--- src/rtl/enclave_cmd_issuer_if.sv ---
// Host command queue, controller config and response bundle
// for the enclave command issuer.
interface enclave_cmd_issuer_if #(
    parameter int ADDR_WIDTH = 10,
    parameter int BIG_N      = 30,
    parameter int PTR_WIDTH  = 2,
    parameter int TAG_WIDTH  = 4
);
    logic                  cmd_valid;
    logic                  cmd_ready;
    logic [1:0]            cmd_opcode;
    logic [ADDR_WIDTH-1:0] cmd_op1_base;
    logic [ADDR_WIDTH-1:0] cmd_op2_base;
    logic [ADDR_WIDTH-1:0] cmd_out_base;
    logic [BIG_N-1:0]      cmd_noise;
    logic [TAG_WIDTH-1:0]  cmd_tag;
    logic                  config_en;
    logic [1:0]            opcode;
    logic [ADDR_WIDTH-1:0] op1_base_addr;
    logic [ADDR_WIDTH-1:0] op2_base_addr;
    logic [ADDR_WIDTH-1:0] out_base_addr;
    logic [BIG_N-1:0]      noise;
    logic                  ctrl_done;
    logic                  rsp_valid;
    logic [TAG_WIDTH-1:0]  rsp_tag;
    logic                  rsp_timeout;
    logic                  busy;
    logic [PTR_WIDTH:0]    fifo_count;

    modport slave (
        input  cmd_valid, cmd_opcode, cmd_op1_base, cmd_op2_base,
        input  cmd_out_base, cmd_noise, cmd_tag, ctrl_done,
        output cmd_ready, config_en, opcode, op1_base_addr,
        output op2_base_addr, out_base_addr, noise,
        output rsp_valid, rsp_tag, rsp_timeout, busy, fifo_count
    );

    modport master (
        output cmd_valid, cmd_opcode, cmd_op1_base, cmd_op2_base,
        output cmd_out_base, cmd_noise, cmd_tag, ctrl_done,
        input  cmd_ready, config_en, opcode, op1_base_addr,
        input  op2_base_addr, out_base_addr, noise,
        input  rsp_valid, rsp_tag, rsp_timeout, busy, fifo_count
    );
endinterface

--- src/rtl/enclave_cmd_issuer.sv ---
// Queues host FHE op descriptors and issues them one at a time
// to the controller, retiring each on done or timeout.
module enclave_cmd_issuer #(
    parameter int ADDR_WIDTH = 10,
    parameter int BIG_N      = 30,
    parameter int DEPTH      = 4,
    parameter int PTR_WIDTH  = 2,
    parameter int TAG_WIDTH  = 4,
    parameter int TIMEOUT    = 255
) (
    input logic                 clk,
    input logic                 rst,
    enclave_cmd_issuer_if.slave bus
);
    typedef struct packed {
        logic [1:0]            opcode;
        logic [ADDR_WIDTH-1:0] op1;
        logic [ADDR_WIDTH-1:0] op2;
        logic [ADDR_WIDTH-1:0] out;
        logic [BIG_N-1:0]      noise;
        logic [TAG_WIDTH-1:0]  tag;
    } cmd_t;

    typedef enum logic [1:0] {
        IDLE, CONFIG, RUN, RETIRE
    } state_t;

    localparam logic [PTR_WIDTH:0] FULL = (PTR_WIDTH + 1)'(DEPTH);
    localparam logic [7:0] TMO_LAST = 8'(TIMEOUT - 1);

    cmd_t mem [DEPTH];
    cmd_t cmd_in;
    cmd_t head;

    state_t                state_q, state_d;
    logic [PTR_WIDTH-1:0]  wr_ptr_q, wr_ptr_d;
    logic [PTR_WIDTH-1:0]  rd_ptr_q, rd_ptr_d;
    logic [PTR_WIDTH:0]    count_q, count_d;
    logic [7:0]            timer_q, timer_d;
    logic [TAG_WIDTH-1:0]  tag_q, tag_d;
    logic [1:0]            opcode_q, opcode_d;
    logic [ADDR_WIDTH-1:0] op1_q, op1_d;
    logic [ADDR_WIDTH-1:0] op2_q, op2_d;
    logic [ADDR_WIDTH-1:0] out_q, out_d;
    logic [BIG_N-1:0]      noise_q, noise_d;
    logic                  config_en_q, config_en_d;
    logic                  rsp_valid_q, rsp_valid_d;
    logic                  rsp_timeout_q, rsp_timeout_d;
    logic                  cmd_ready;
    logic                  push;
    logic                  pop;

    assign cmd_ready = (count_q != FULL);
    assign push      = bus.cmd_valid && cmd_ready;
    assign pop       = (state_q == IDLE) && (count_q != '0);
    assign head      = mem[rd_ptr_q];

    assign cmd_in = '{
        opcode: bus.cmd_opcode,
        op1:    bus.cmd_op1_base,
        op2:    bus.cmd_op2_base,
        out:    bus.cmd_out_base,
        noise:  bus.cmd_noise,
        tag:    bus.cmd_tag
    };

    always_comb begin
        state_d       = state_q;
        wr_ptr_d      = wr_ptr_q;
        rd_ptr_d      = rd_ptr_q;
        count_d       = count_q;
        timer_d       = timer_q;
        tag_d         = tag_q;
        opcode_d      = opcode_q;
        op1_d         = op1_q;
        op2_d         = op2_q;
        out_d         = out_q;
        noise_d       = noise_q;
        config_en_d   = 1'b0;
        rsp_valid_d   = 1'b0;
        rsp_timeout_d = 1'b0;

        if (push) wr_ptr_d = wr_ptr_q + 1'b1;

        case ({push, pop})
            2'b10:   count_d = count_q + 1'b1;
            2'b01:   count_d = count_q - 1'b1;
            default: count_d = count_q;
        endcase

        unique case (state_q)
            IDLE: begin
                if (pop) begin
                    rd_ptr_d    = rd_ptr_q + 1'b1;
                    opcode_d    = head.opcode;
                    op1_d       = head.op1;
                    op2_d       = head.op2;
                    out_d       = head.out;
                    noise_d     = head.noise;
                    tag_d       = head.tag;
                    config_en_d = 1'b1;
                    state_d     = CONFIG;
                end
            end
            CONFIG: begin
                // done may still be high from the last op; ignore it here
                timer_d = '0;
                state_d = RUN;
            end
            RUN: begin
                if (bus.ctrl_done) begin
                    rsp_valid_d = 1'b1;
                    state_d     = RETIRE;
                end else if (timer_q == TMO_LAST) begin
                    rsp_valid_d   = 1'b1;
                    rsp_timeout_d = 1'b1;
                    state_d       = RETIRE;
                end else begin
                    timer_d = timer_q + 1'b1;
                end
            end
            RETIRE: begin
                state_d = IDLE;
            end
        endcase
    end

    always_ff @(posedge clk) begin
        if (push) mem[wr_ptr_q] <= cmd_in;
    end

    always_ff @(posedge clk or posedge rst) begin
        if (rst) begin
            state_q       <= IDLE;
            wr_ptr_q      <= '0;
            rd_ptr_q      <= '0;
            count_q       <= '0;
            timer_q       <= '0;
            tag_q         <= '0;
            opcode_q      <= '0;
            op1_q         <= '0;
            op2_q         <= '0;
            out_q         <= '0;
            noise_q       <= '0;
            config_en_q   <= 1'b0;
            rsp_valid_q   <= 1'b0;
            rsp_timeout_q <= 1'b0;
        end else begin
            state_q       <= state_d;
            wr_ptr_q      <= wr_ptr_d;
            rd_ptr_q      <= rd_ptr_d;
            count_q       <= count_d;
            timer_q       <= timer_d;
            tag_q         <= tag_d;
            opcode_q      <= opcode_d;
            op1_q         <= op1_d;
            op2_q         <= op2_d;
            out_q         <= out_d;
            noise_q       <= noise_d;
            config_en_q   <= config_en_d;
            rsp_valid_q   <= rsp_valid_d;
            rsp_timeout_q <= rsp_timeout_d;
        end
    end

    assign bus.cmd_ready     = cmd_ready;
    assign bus.config_en     = config_en_q;
    assign bus.opcode        = opcode_q;
    assign bus.op1_base_addr = op1_q;
    assign bus.op2_base_addr = op2_q;
    assign bus.out_base_addr = out_q;
    assign bus.noise         = noise_q;
    assign bus.rsp_valid     = rsp_valid_q;
    assign bus.rsp_tag       = tag_q;
    assign bus.rsp_timeout   = rsp_timeout_q;
    assign bus.busy          = (state_q != IDLE) || (count_q != '0);
    assign bus.fifo_count    = count_q;
endmodule

--- src/flat_wrapper.sv ---
// flat-port wrapper written by rule: the top's interface ports become plain ports
module enclave_cmd_issuer_flat 
#(
    parameter int ADDR_WIDTH = 10,
    parameter int BIG_N      = 30,
    parameter int DEPTH      = 4,
    parameter int PTR_WIDTH  = 2,
    parameter int TAG_WIDTH  = 4,
    parameter int TIMEOUT    = 255
)
  (clk, rst, bus_cmd_valid, bus_cmd_opcode, bus_cmd_op1_base, bus_cmd_op2_base, bus_cmd_out_base, bus_cmd_noise, bus_cmd_tag, bus_ctrl_done, bus_cmd_ready, bus_config_en, bus_opcode, bus_op1_base_addr, bus_op2_base_addr, bus_out_base_addr, bus_noise, bus_rsp_valid, bus_rsp_tag, bus_rsp_timeout, bus_busy, bus_fifo_count);
  enclave_cmd_issuer_if #(.ADDR_WIDTH(ADDR_WIDTH), .BIG_N(BIG_N), .PTR_WIDTH(PTR_WIDTH), .TAG_WIDTH(TAG_WIDTH)) bus_i ();
  input logic clk;
  input logic rst;
  input wire logic [$bits(bus_i.cmd_valid)-1:0] bus_cmd_valid;
  input wire logic [$bits(bus_i.cmd_opcode)-1:0] bus_cmd_opcode;
  input wire logic [$bits(bus_i.cmd_op1_base)-1:0] bus_cmd_op1_base;
  input wire logic [$bits(bus_i.cmd_op2_base)-1:0] bus_cmd_op2_base;
  input wire logic [$bits(bus_i.cmd_out_base)-1:0] bus_cmd_out_base;
  input wire logic [$bits(bus_i.cmd_noise)-1:0] bus_cmd_noise;
  input wire logic [$bits(bus_i.cmd_tag)-1:0] bus_cmd_tag;
  input wire logic [$bits(bus_i.ctrl_done)-1:0] bus_ctrl_done;
  output wire logic [$bits(bus_i.cmd_ready)-1:0] bus_cmd_ready;
  output wire logic [$bits(bus_i.config_en)-1:0] bus_config_en;
  output wire logic [$bits(bus_i.opcode)-1:0] bus_opcode;
  output wire logic [$bits(bus_i.op1_base_addr)-1:0] bus_op1_base_addr;
  output wire logic [$bits(bus_i.op2_base_addr)-1:0] bus_op2_base_addr;
  output wire logic [$bits(bus_i.out_base_addr)-1:0] bus_out_base_addr;
  output wire logic [$bits(bus_i.noise)-1:0] bus_noise;
  output wire logic [$bits(bus_i.rsp_valid)-1:0] bus_rsp_valid;
  output wire logic [$bits(bus_i.rsp_tag)-1:0] bus_rsp_tag;
  output wire logic [$bits(bus_i.rsp_timeout)-1:0] bus_rsp_timeout;
  output wire logic [$bits(bus_i.busy)-1:0] bus_busy;
  output wire logic [$bits(bus_i.fifo_count)-1:0] bus_fifo_count;
  assign bus_i.cmd_valid = bus_cmd_valid;
  assign bus_i.cmd_opcode = bus_cmd_opcode;
  assign bus_i.cmd_op1_base = bus_cmd_op1_base;
  assign bus_i.cmd_op2_base = bus_cmd_op2_base;
  assign bus_i.cmd_out_base = bus_cmd_out_base;
  assign bus_i.cmd_noise = bus_cmd_noise;
  assign bus_i.cmd_tag = bus_cmd_tag;
  assign bus_i.ctrl_done = bus_ctrl_done;
  assign bus_cmd_ready = bus_i.cmd_ready;
  assign bus_config_en = bus_i.config_en;
  assign bus_opcode = bus_i.opcode;
  assign bus_op1_base_addr = bus_i.op1_base_addr;
  assign bus_op2_base_addr = bus_i.op2_base_addr;
  assign bus_out_base_addr = bus_i.out_base_addr;
  assign bus_noise = bus_i.noise;
  assign bus_rsp_valid = bus_i.rsp_valid;
  assign bus_rsp_tag = bus_i.rsp_tag;
  assign bus_rsp_timeout = bus_i.rsp_timeout;
  assign bus_busy = bus_i.busy;
  assign bus_fifo_count = bus_i.fifo_count;
  enclave_cmd_issuer #(.ADDR_WIDTH(ADDR_WIDTH), .BIG_N(BIG_N), .DEPTH(DEPTH), .PTR_WIDTH(PTR_WIDTH), .TAG_WIDTH(TAG_WIDTH), .TIMEOUT(TIMEOUT)) u_core (.clk(clk), .rst(rst), .bus(bus_i));
endmodule
--- config.mk ---
export PLATFORM = asap7
export DESIGN_NAME = enclave_cmd_issuer_flat
export DESIGN_NICKNAME = d
export VERILOG_FILES = /design/src/rtl/enclave_cmd_issuer_if.sv /design/src/rtl/enclave_cmd_issuer.sv /design/src/flat_wrapper.sv
export SDC_FILE = /design/constraint.sdc
export NUM_CORES = 1
export LEC_CHECK = 0
export ABC_AREA = 1
export BUFFER_PORTS_ARGS = -buffer_cell BUFx2_ASAP7_75t_R
export CAP_MARGIN = 10
export CORE_MARGIN = 1
export CORE_UTILIZATION = 55
export CORNER = TC
export CTS_CLUSTER_DIAMETER = 40
export CTS_CLUSTER_SIZE = 30
export DETAILED_ROUTE_END_ITERATION = 8
export PLACE_DENSITY = 0.87
export SYNTH_ARGS = -nofsm -noshare
export SYNTH_HDL_FRONTEND = slang
export SYNTH_SLANG_ARGS = --single-unit
--- constraint.sdc ---
# times in ps, capacitances in fF
create_clock -name clk -period 267 [get_ports clk]
set_input_delay 40.05 -clock clk [delete_from_list [all_inputs] [get_ports clk]]
set_output_delay 40.05 -clock clk [all_outputs]
set_load 1 [all_outputs]
* After elaboration in Yosys (flattened, before gate mapping)
Memory sizes are Yosys's and may differ from the RTL's. A register that Yosys moved wholly into a read port is not among the register bits. Cells that the tools add are included. W data, S select, Z words.
Word-level totals: register bits 20, RAM bits 264, input port bits 70, output and inout bits 74, logic and storage cells 53, memories kept 1
Operators by class: add/subtract/negate cells 5, equality and inequality tests 11, multiplexer cells 17, reductions and logical operators 11
Memory list:
- u_core.mem | depth 4, width 66, read ports 1, clocked after memory_dff 1, wr ports 1, RTL line enclave_cmd_issuer.sv:31 | cmd_t mem [DEPTH];
Operator list (count):
- $mux W8 | 2
- $pmux W8 S2 | 1
- $mux W1 | 9
- $add A8 B1 Y8 const B | 1
- $eq A8 B8 Y1 const B | 1
- $pmux W2 S4 | 1
- $eq A2 B2 Y1 const B | 3
- $mux W2 | 3
- $pmux W3 S2 | 1
- $reduce_bool A2 Y1 | 3
- $add A2 B1 Y2 const B | 2
- $eq A2 B1 Y1 const B | 2
- $ne A2 B2 Y1 const B | 2
- $reduce_and A2 Y1 | 2
- $add A3 B1 Y3 const B | 1
- $ne A3 B2 Y1 const B | 1
- $ne A3 B3 Y1 const B | 1
- $reduce_and A3 Y1 | 1
- $reduce_bool A3 Y1 | 1
- $sub A3 B1 Y3 const B | 1
- $logic_and A1 B1 Y1 | 2
- $logic_not A2 Y1 | 1
- $ne A2 B1 Y1 const B | 1
- $logic_or A1 B1 Y1 | 1

* Logic depth before layout (Yosys ltp)
Gate-level depths: netlist (run 1).
depth in word-level cells 4, mapped depth 9, mapped depth without buffers 7

* Worst setup path before layout (run 1)
No wires, ideal clock.
path kind reg2reg, from reg u_core.count_q[0], in the netlist u_core.bus.fifo_count[0], to mem u_core.mem[1][31] (netlist name), library setup time 18.0 ps, arrival time 271.1 ps, required time 249.0 ps, setup slack -22.0 ps, cell stages (with the launch flop) 9, path buffers 2, period minus slack after synthesis 289.0 ps, path through DFFASRHQNx1 > NAND2x2 > OAI21x1 > NOR2x1 > NAND2x1 > BUFx3 > BUFx3 > NAND2x1 > OA21x2
On the way: cells in the longest elaborated chain, start to end 4
RTL lines:
- start: declaration | RTL line enclave_cmd_issuer.sv:38 | logic [PTR_WIDTH:0] count_q, count_d;
- start signal: assignment | RTL line enclave_cmd_issuer.sv:152 | count_q <= count_d;
- $ne A3 B3 Y1 | RTL line enclave_cmd_issuer.sv:53 | assign cmd_ready = (count_q != FULL);
- $logic_and A1 B1 Y1 | RTL line enclave_cmd_issuer.sv:54 | assign push = bus.cmd_valid && cmd_ready;
- $mux W1 | RTL line enclave_cmd_issuer.sv:129 | if (push) mem[wr_ptr_q] <= cmd_in;
- $mux W1 (not written as such) | RTL line enclave_cmd_issuer.sv:129
- end: declaration | RTL line enclave_cmd_issuer.sv:31
No other way between the ends.

* Final worst setup path (run 1)
from reg u_core.count_q[1], in the netlist u_core.bus.fifo_count[1], to mem u_core.mem[0][20] (netlist name)
The elaborated chain is that of the path after synthesis.

==> run metrics, run 1 <==
status=finished, violations left; failing checks=setup timing; CTS tree=done; CTS H-tree lvls=1; port bufs=143; worst r2r path cells=10; Pwr Density=29530 nW/um^2; Setup crit start kind=flip-flop; Seq cells post-synth=350; r2r endpoint=u_core.mem[0][20]; Mean Syn Cell Area=0.1309 sq um; total track usage=13.01%; CTS clk-pin slew, worst paths=33 ps; Fmax=3211 MHz; clock sink count=350; drt total wl=6408 microns; Tightest Pin Transition=126.5 ps; cell row count=76; Max Root-Sink Buffers=3; post-layout power=9.387 mW; sequential fraction of the synthesis area=46.54%; P_leak=305.6 nW; R2R Setup Slk=-44 ps; antenna fix cells=0; hold depth=5; Hold Crit Start=bus_cmd_op1_base[4]; Critical Path RT=354 ps; I/O pins=144; Post-DP HPWL=3113 microns; clock skew=10.45 ps; Max-Cap Viols=0; worst skew pair latency=105 ps; most frequent cells in the layout=351 x BUFx2, 264 x DFFHQNx1, 217 x AO21x1; vias per cell=7.392; Final Hold Vio Count=0; commonest non-fill, non-tap cell in the layout=BUFx2; CP arrival=398 ps; share of cells above drive strength 1=43.18%; wire per inst=2.565 microns; final worst path period need=311.4 ps; Slew HR=60.46%; Final nets=2408; RSZ-0062 raised after global routing=true; M4 Use GR=2.232%; GR Layer Usage M2=30.43%; critical path peak fanout=6; Initial Util=55.62%; cts bufs inserted=15; cells after synthesis=1799; grt peak-use layer=M2; final setup fails=340; DRT Pass-1 Iters=4; CP endpoint kind=flip-flop; Final period util=116.6%; routability-driven placement congestion ratio=0.5589; Congestion Overflow GR=0; DR DRC count=0; hold crit path type=input port to flip-flop; YS warnings=1; synthesized area=235.4 sq um; crit path cell chain=NAND2x2, OAI21x1, BUFx6f, NOR2x2, NAND2x2, BUFx6f, BUFx3, BUFx12f, NOR2x2, AO21x1; Area growth syn-to-layout=35.01%; Worst path slowest cell=DFFASRHQNx1; post-route ant nets=0; via count=18.46k; VDD IR max=0.01291 V; reg-to-reg startpoint=u_core.bus.fifo_count[1]; DIE AREA=514.8 sq um; post-place setup slack=-18.03 ps; Core ar.=423.3 sq um; vias in the first global route=16.49k; critical path type=flip-flop to flip-flop; largest net degree at the start of global routing=69; Die Wd=22.69 microns; CTS root buf=BUFx4; final worst slack=-44.43 ps; M3 WL=3343 microns; routing usage on M3=28.55%; routed wl M4=865 microns; first-pass GRT wire length=8618 microns; Max Slew Vio Count=0; CP peak stage delay=77 ps; DRT M2 WL=2005 microns; number of DRC markers in iteration 0=386; die height=22.69 microns; Synth cell types=25; end of the worst hold path=u_core.mem[2][58]
[critical path, delay by kind of cell (launching register included)]
kind	cells	cell delay (ps)
and+or+nand+nor	4	79
DFF	1	77
buffers and inverters	4	92
AOI/OAI and AO/OA	2	43
[layout make-up]
type	count	area (sq um)
Multi-Input combinational cell	1138	121.8
Clock inverter	2	0.3937
Fill cell	1625	105.4
Timing Repair Buffer	551	65.86
Timing Repair inverter	2	0.2624
Tap cell	152	4.432
Clock buffer	23	2.989
Tie cell	86	3.762
Inverter	194	8.792
Sequential cell	350	109.6
[how the worst max path moves through the flow]
| stage | depth (start not counted) | start | to | slack [ps] |
|---|---|---|---|---|
| floorplan | 9 | u_core.bus.fifo_count[1] | u_core.mem[2][51] | -18 |
| global placement | 6 | u_core.bus.fifo_count[0] | u_core.mem[1][45] | -10 |
| detailed placement | 7 | u_core.bus.fifo_count[1] | u_core.mem[0][60] | -18 |
| CTS | 5 | u_core.bus.fifo_count[0] | bus_busy | -32 |
| global route | 11 | u_core.bus.fifo_count[1] | u_core.bus.noise[24] | -48 |
| finish | 10 | u_core.bus.fifo_count[1] | u_core.mem[0][20] | -44 |
[registers in the layout (all words and copies together) (netlist names)]
register and cells:
u_core.mem 264, u_core.bus.noise 30, u_core.bus.op1_base_addr 10, u_core.bus.op2_base_addr 10
u_core.bus.out_base_addr 10, u_core.timer_q 8, u_core.bus.rsp_tag 4, u_core.bus.fifo_count 3
u_core.bus.opcode 2, u_core.rd_ptr_q 2, u_core.state_q 2, u_core.wr_ptr_q 2
u_core.bus.config_en 1, u_core.bus.rsp_timeout 1, u_core.bus.rsp_valid 1
[metrics by stage]
| stage | instances | hold slack (ps) | utilization, % | area (sq um) | TNS [ps] |
|---|---|---|---|---|---|
| global route | 2498 | -0.2774 | 75.10 | 317.9 | -11473 |
| detailed placement | 2136 | 51.03 | 60.19 | 254.8 | -1696 |
| finish | 2498 | 3.875 | 75.10 | 317.9 | -9582 |
| CTS | 2433 | 0.07487 | 70.59 | 298.8 | -5657 |
| global placement | 2136 | 50.44 | 60.19 | 254.8 | -544.7 |
| floorplan | 1884 | 47.06 | - | 241.7 | -2578 |
[synth_stat cells]
cell type,n,area (sq um)
AO21x1,217,18.98
NAND2x1,251,21.96
BUFx6f,3,0.4374
XOR2x2,6,0.9623
OR4x1,1,0.1021
AND3x1,41,3.587
INVx2,1,0.05832
AND2x4,1,0.1458
NOR2x1,210,18.37
BUFx2,96,6.998
TIEHIx1,1,0.04374
INVx1,193,8.442
XNOR2x2,1,0.1604
NAND3x1,1,0.1604
OR3x1,1,0.08748
AOI21x1,10,1.166
OAI21x1,190,22.16
BUFx3,19,1.662
DFFASRHQNx1,86,32.60
NAND2x2,1,0.1458
AND2x2,58,5.074
AOI22x1,2,0.2916
NOR3x1,1,0.1604
OA21x2,144,14.70
DFFHQNx1,264,76.98
[report_power, final]
part           internal [mW]  switching [mW]  total, mW
Clock                  0.211           0.479      0.690
Combinational           2.76            2.60       5.35
Sequential              2.82           0.524       3.34
Total                   5.79            3.60       9.39
[metal layers]
layer / vias up / part of all wire [%]
M5: 6 / 2.9
M1: 6695 / -
M7: - / 0.062
M2: 10060 / 31
M3: 1505 / 52
M4: 194 / 13
M6: 2 / 0.016
[kinds of logic after synthesis]
| kind of cell | share of synthesized area [%] |
|---|---|
| other cells | 0.01858 |
| buf+inv | 7.475 |
| xor+xnor | 0.4768 |
| simple gates | 21.15 |
| compound gates | 24.34 |
| flops | 46.54 |
[repair_timing]
action                                 4_1_cts  5_1_grt
hold buffers                               181       23
setup buffers                               41       39
pin swaps                                   58       44
cloned                                      52       24
gates resized for setup                    314      268
endpoints found under the hold margin      323       39
setup endpoints to repair                  266      343
(Power assumes the default switching activity.)
==> run 2, diff against run 1 <==
--- a/config.mk
+++ b/config.mk
@@ -8,7 +8,7 @@
 export ABC_AREA = 1
 export BUFFER_PORTS_ARGS = -buffer_cell BUFx2_ASAP7_75t_R
 export CAP_MARGIN = 10
-export CORE_MARGIN = 1
+export CORE_MARGIN = 1.5
 export CORE_UTILIZATION = 55
 export CORNER = TC
 export CTS_CLUSTER_DIAMETER = 40
==> run 2 against run 1 <==
Net effect: the run ends with hold timing, setup timing unresolved; count of clock-buffer cells in the layout is 1 higher; global-route usage is 1.5 points lower; register-to-register slack worse by 11 ps; clock skew is 2.2 ps higher; clock power is 0.6% lower; die area is 9.0% higher; routed wire length is 5.0% lower; utilization is 1.4 points lower; sequential cell count stayed put; highest routed layer is now M5.
==> run metrics, run 2 (synthesis results as in run 1) <==
status=finished, violations left; failing checks=hold timing, setup timing; vias in the first global route=16.31k; Filler Cells Inserted=1629; Setup crit start kind=flip-flop; most frequent cells in the layout=339 x BUFx2, 264 x DFFHQNx1, 217 x AO21x1; Congestion Overflow GR=0; Tightest Pin Transition=189.7 ps; Hold Slack=-0.3032 ps; P_leak=292.9 nW; Top reg by flops=u_core.mem; commonest non-fill, non-tap cell in the layout=BUFx2; Pwr Density=29590 nW/um^2; Final Cell Area=311.9 sq um; VDD IR max=0.01381 V; Max-Cap Viols=0; cell count after placement=2135; CTS root buf=BUFx4; final worst slack=-55.26 ps; DRT Pass-1 Iters=4; final worst path period need=322.3 ps; hold crit path type=input port to flip-flop; cts bufs inserted=15; critical path type=flip-flop to flip-flop; number of DRC markers in iteration 0=302; Placed Instance Area=255.4 sq um; wire per inst=2.465 microns; Fmax=3103 MHz; Max Root-Sink Buffers=3; Initial Util=55.62%; post-layout power=9.230 mW; final setup fails=335; routability-driven placement congestion ratio=0.5450; CTS tree=done; share of cells above drive strength 1=41.59%; DR DRC count=0; critical path peak fanout=79; final cell count without fillers=2470; DIE AREA=561.2 sq um; worst skew pair latency=101 ps; port bufs=143; area taken by multi-input logic gates=121.7 sq um; Final Hold Vio Count=1; antenna fix cells=0; cell row count=76; Final nets=2380; Slew HR=40.71%; Max Slew Vio Count=0; die height=23.69 microns; clock sink count=350; post-route ant nets=0; Largest register FFs=264; via count=18.00k; I/O pins=144; Post-DP HPWL=3132 microns; CTS H-tree lvls=1; post-place setup slack=-5.513 ps; RSZ-0062 raised after global routing=true; total track usage=11.52%; Final period util=120.7%; drt total wl=6088 microns; clock skew=12.61 ps; CP arrival=413 ps; Core ar.=423.3 sq um; CTS clk-pin slew, worst paths=42 ps; CP endpoint kind=flip-flop; vias per cell=7.288; largest net degree at the start of global routing=80; Critical Path RT=357 ps; Die Wd=23.69 microns; Area growth syn-to-layout=32.47%; Sequential Area=109.6 sq um; first-pass GRT wire length=8506 microns
==> run 2: worst paths after layout <==
check	cells after the start	slack [ps]	start	endpoint
setup / recovery	7	-55	u_core.rd_ptr_q[1]	u_core.bus.noise[16]
hold / removal	5	-0.3	bus_cmd_noise[20]	u_core.mem[3][24]
setup reg to reg	7	-55	u_core.rd_ptr_q[1]	u_core.bus.noise[16]
hold reg to reg	1	49	u_core.mem[2][3]	u_core.mem[2][3]
max in group asynchronous	6	185	rst	u_core.rd_ptr_q[0]
min in group asynchronous	6	16	rst	u_core.bus.noise[19]
==> run 2: final cells by class <==
type                            count  area share (%)
Timing Repair inverter              2         0.08414
Sequential cell                   350           35.13
Inverter                          194           2.791
Timing Repair Buffer              521           19.25
Tie cell                           86           1.206
Multi-Input combinational cell   1140           39.02
Tap cell                          152           1.421
Clock buffer                       24          0.9817
Clock inverter                      1          0.1028
==> run 2: routing by layer <==
| layer | up-vias | wire length (microns) | GRT usage, % |
|---|---|---|---|
| M3 | 1372 | 3228 | 26.04 |
| M6 | 0 | 0 | 0 |
| M7 | - | 0 | 0 |
| M5 | 0 | 200 | 1.929 |
| M4 | 171 | 762 | 1.776 |
| M2 | 9818 | 1896 | 25.75 |
| M1 | 6641 | - | - |
==> run 2: power breakdown <==
group          internal (mW)  switching [mW]
registers               2.82           0.508
clock network          0.214           0.473
logic                   2.68            2.53
total                   5.72            3.51
==> run 2: timing repair <==
item | CTS | global route
endpoints found under the setup margin | 138 | 341
endpoints found under the hold margin | 290 | 4
gates cloned | 43 | 30
pin swaps | 35 | 56
hold buffers | 190 | 2
setup buffers | 33 | 23
gates resized for setup | 268 | 257
==> run 2: per-stage QoR <==
stage          util [%]  TNS, ps
6_report          73.68    -9337
5_1_grt           73.68   -10381
4_1_cts           69.72    -5025
3_5_place_dp      60.34   -27.26
3_3_place_gp      60.34  -0.1931
2_1_floorplan         -    -2578
==> run 2: worst max-delay path: stages, from the launching register on <==
cell and delay (ps):
DFFASRHQNx1 68, BUFx6f 27, BUFx24 32, NAND2x1 46
OA21x2 30, NOR2x1 13, OAI21x1 23, OAI21x1 14
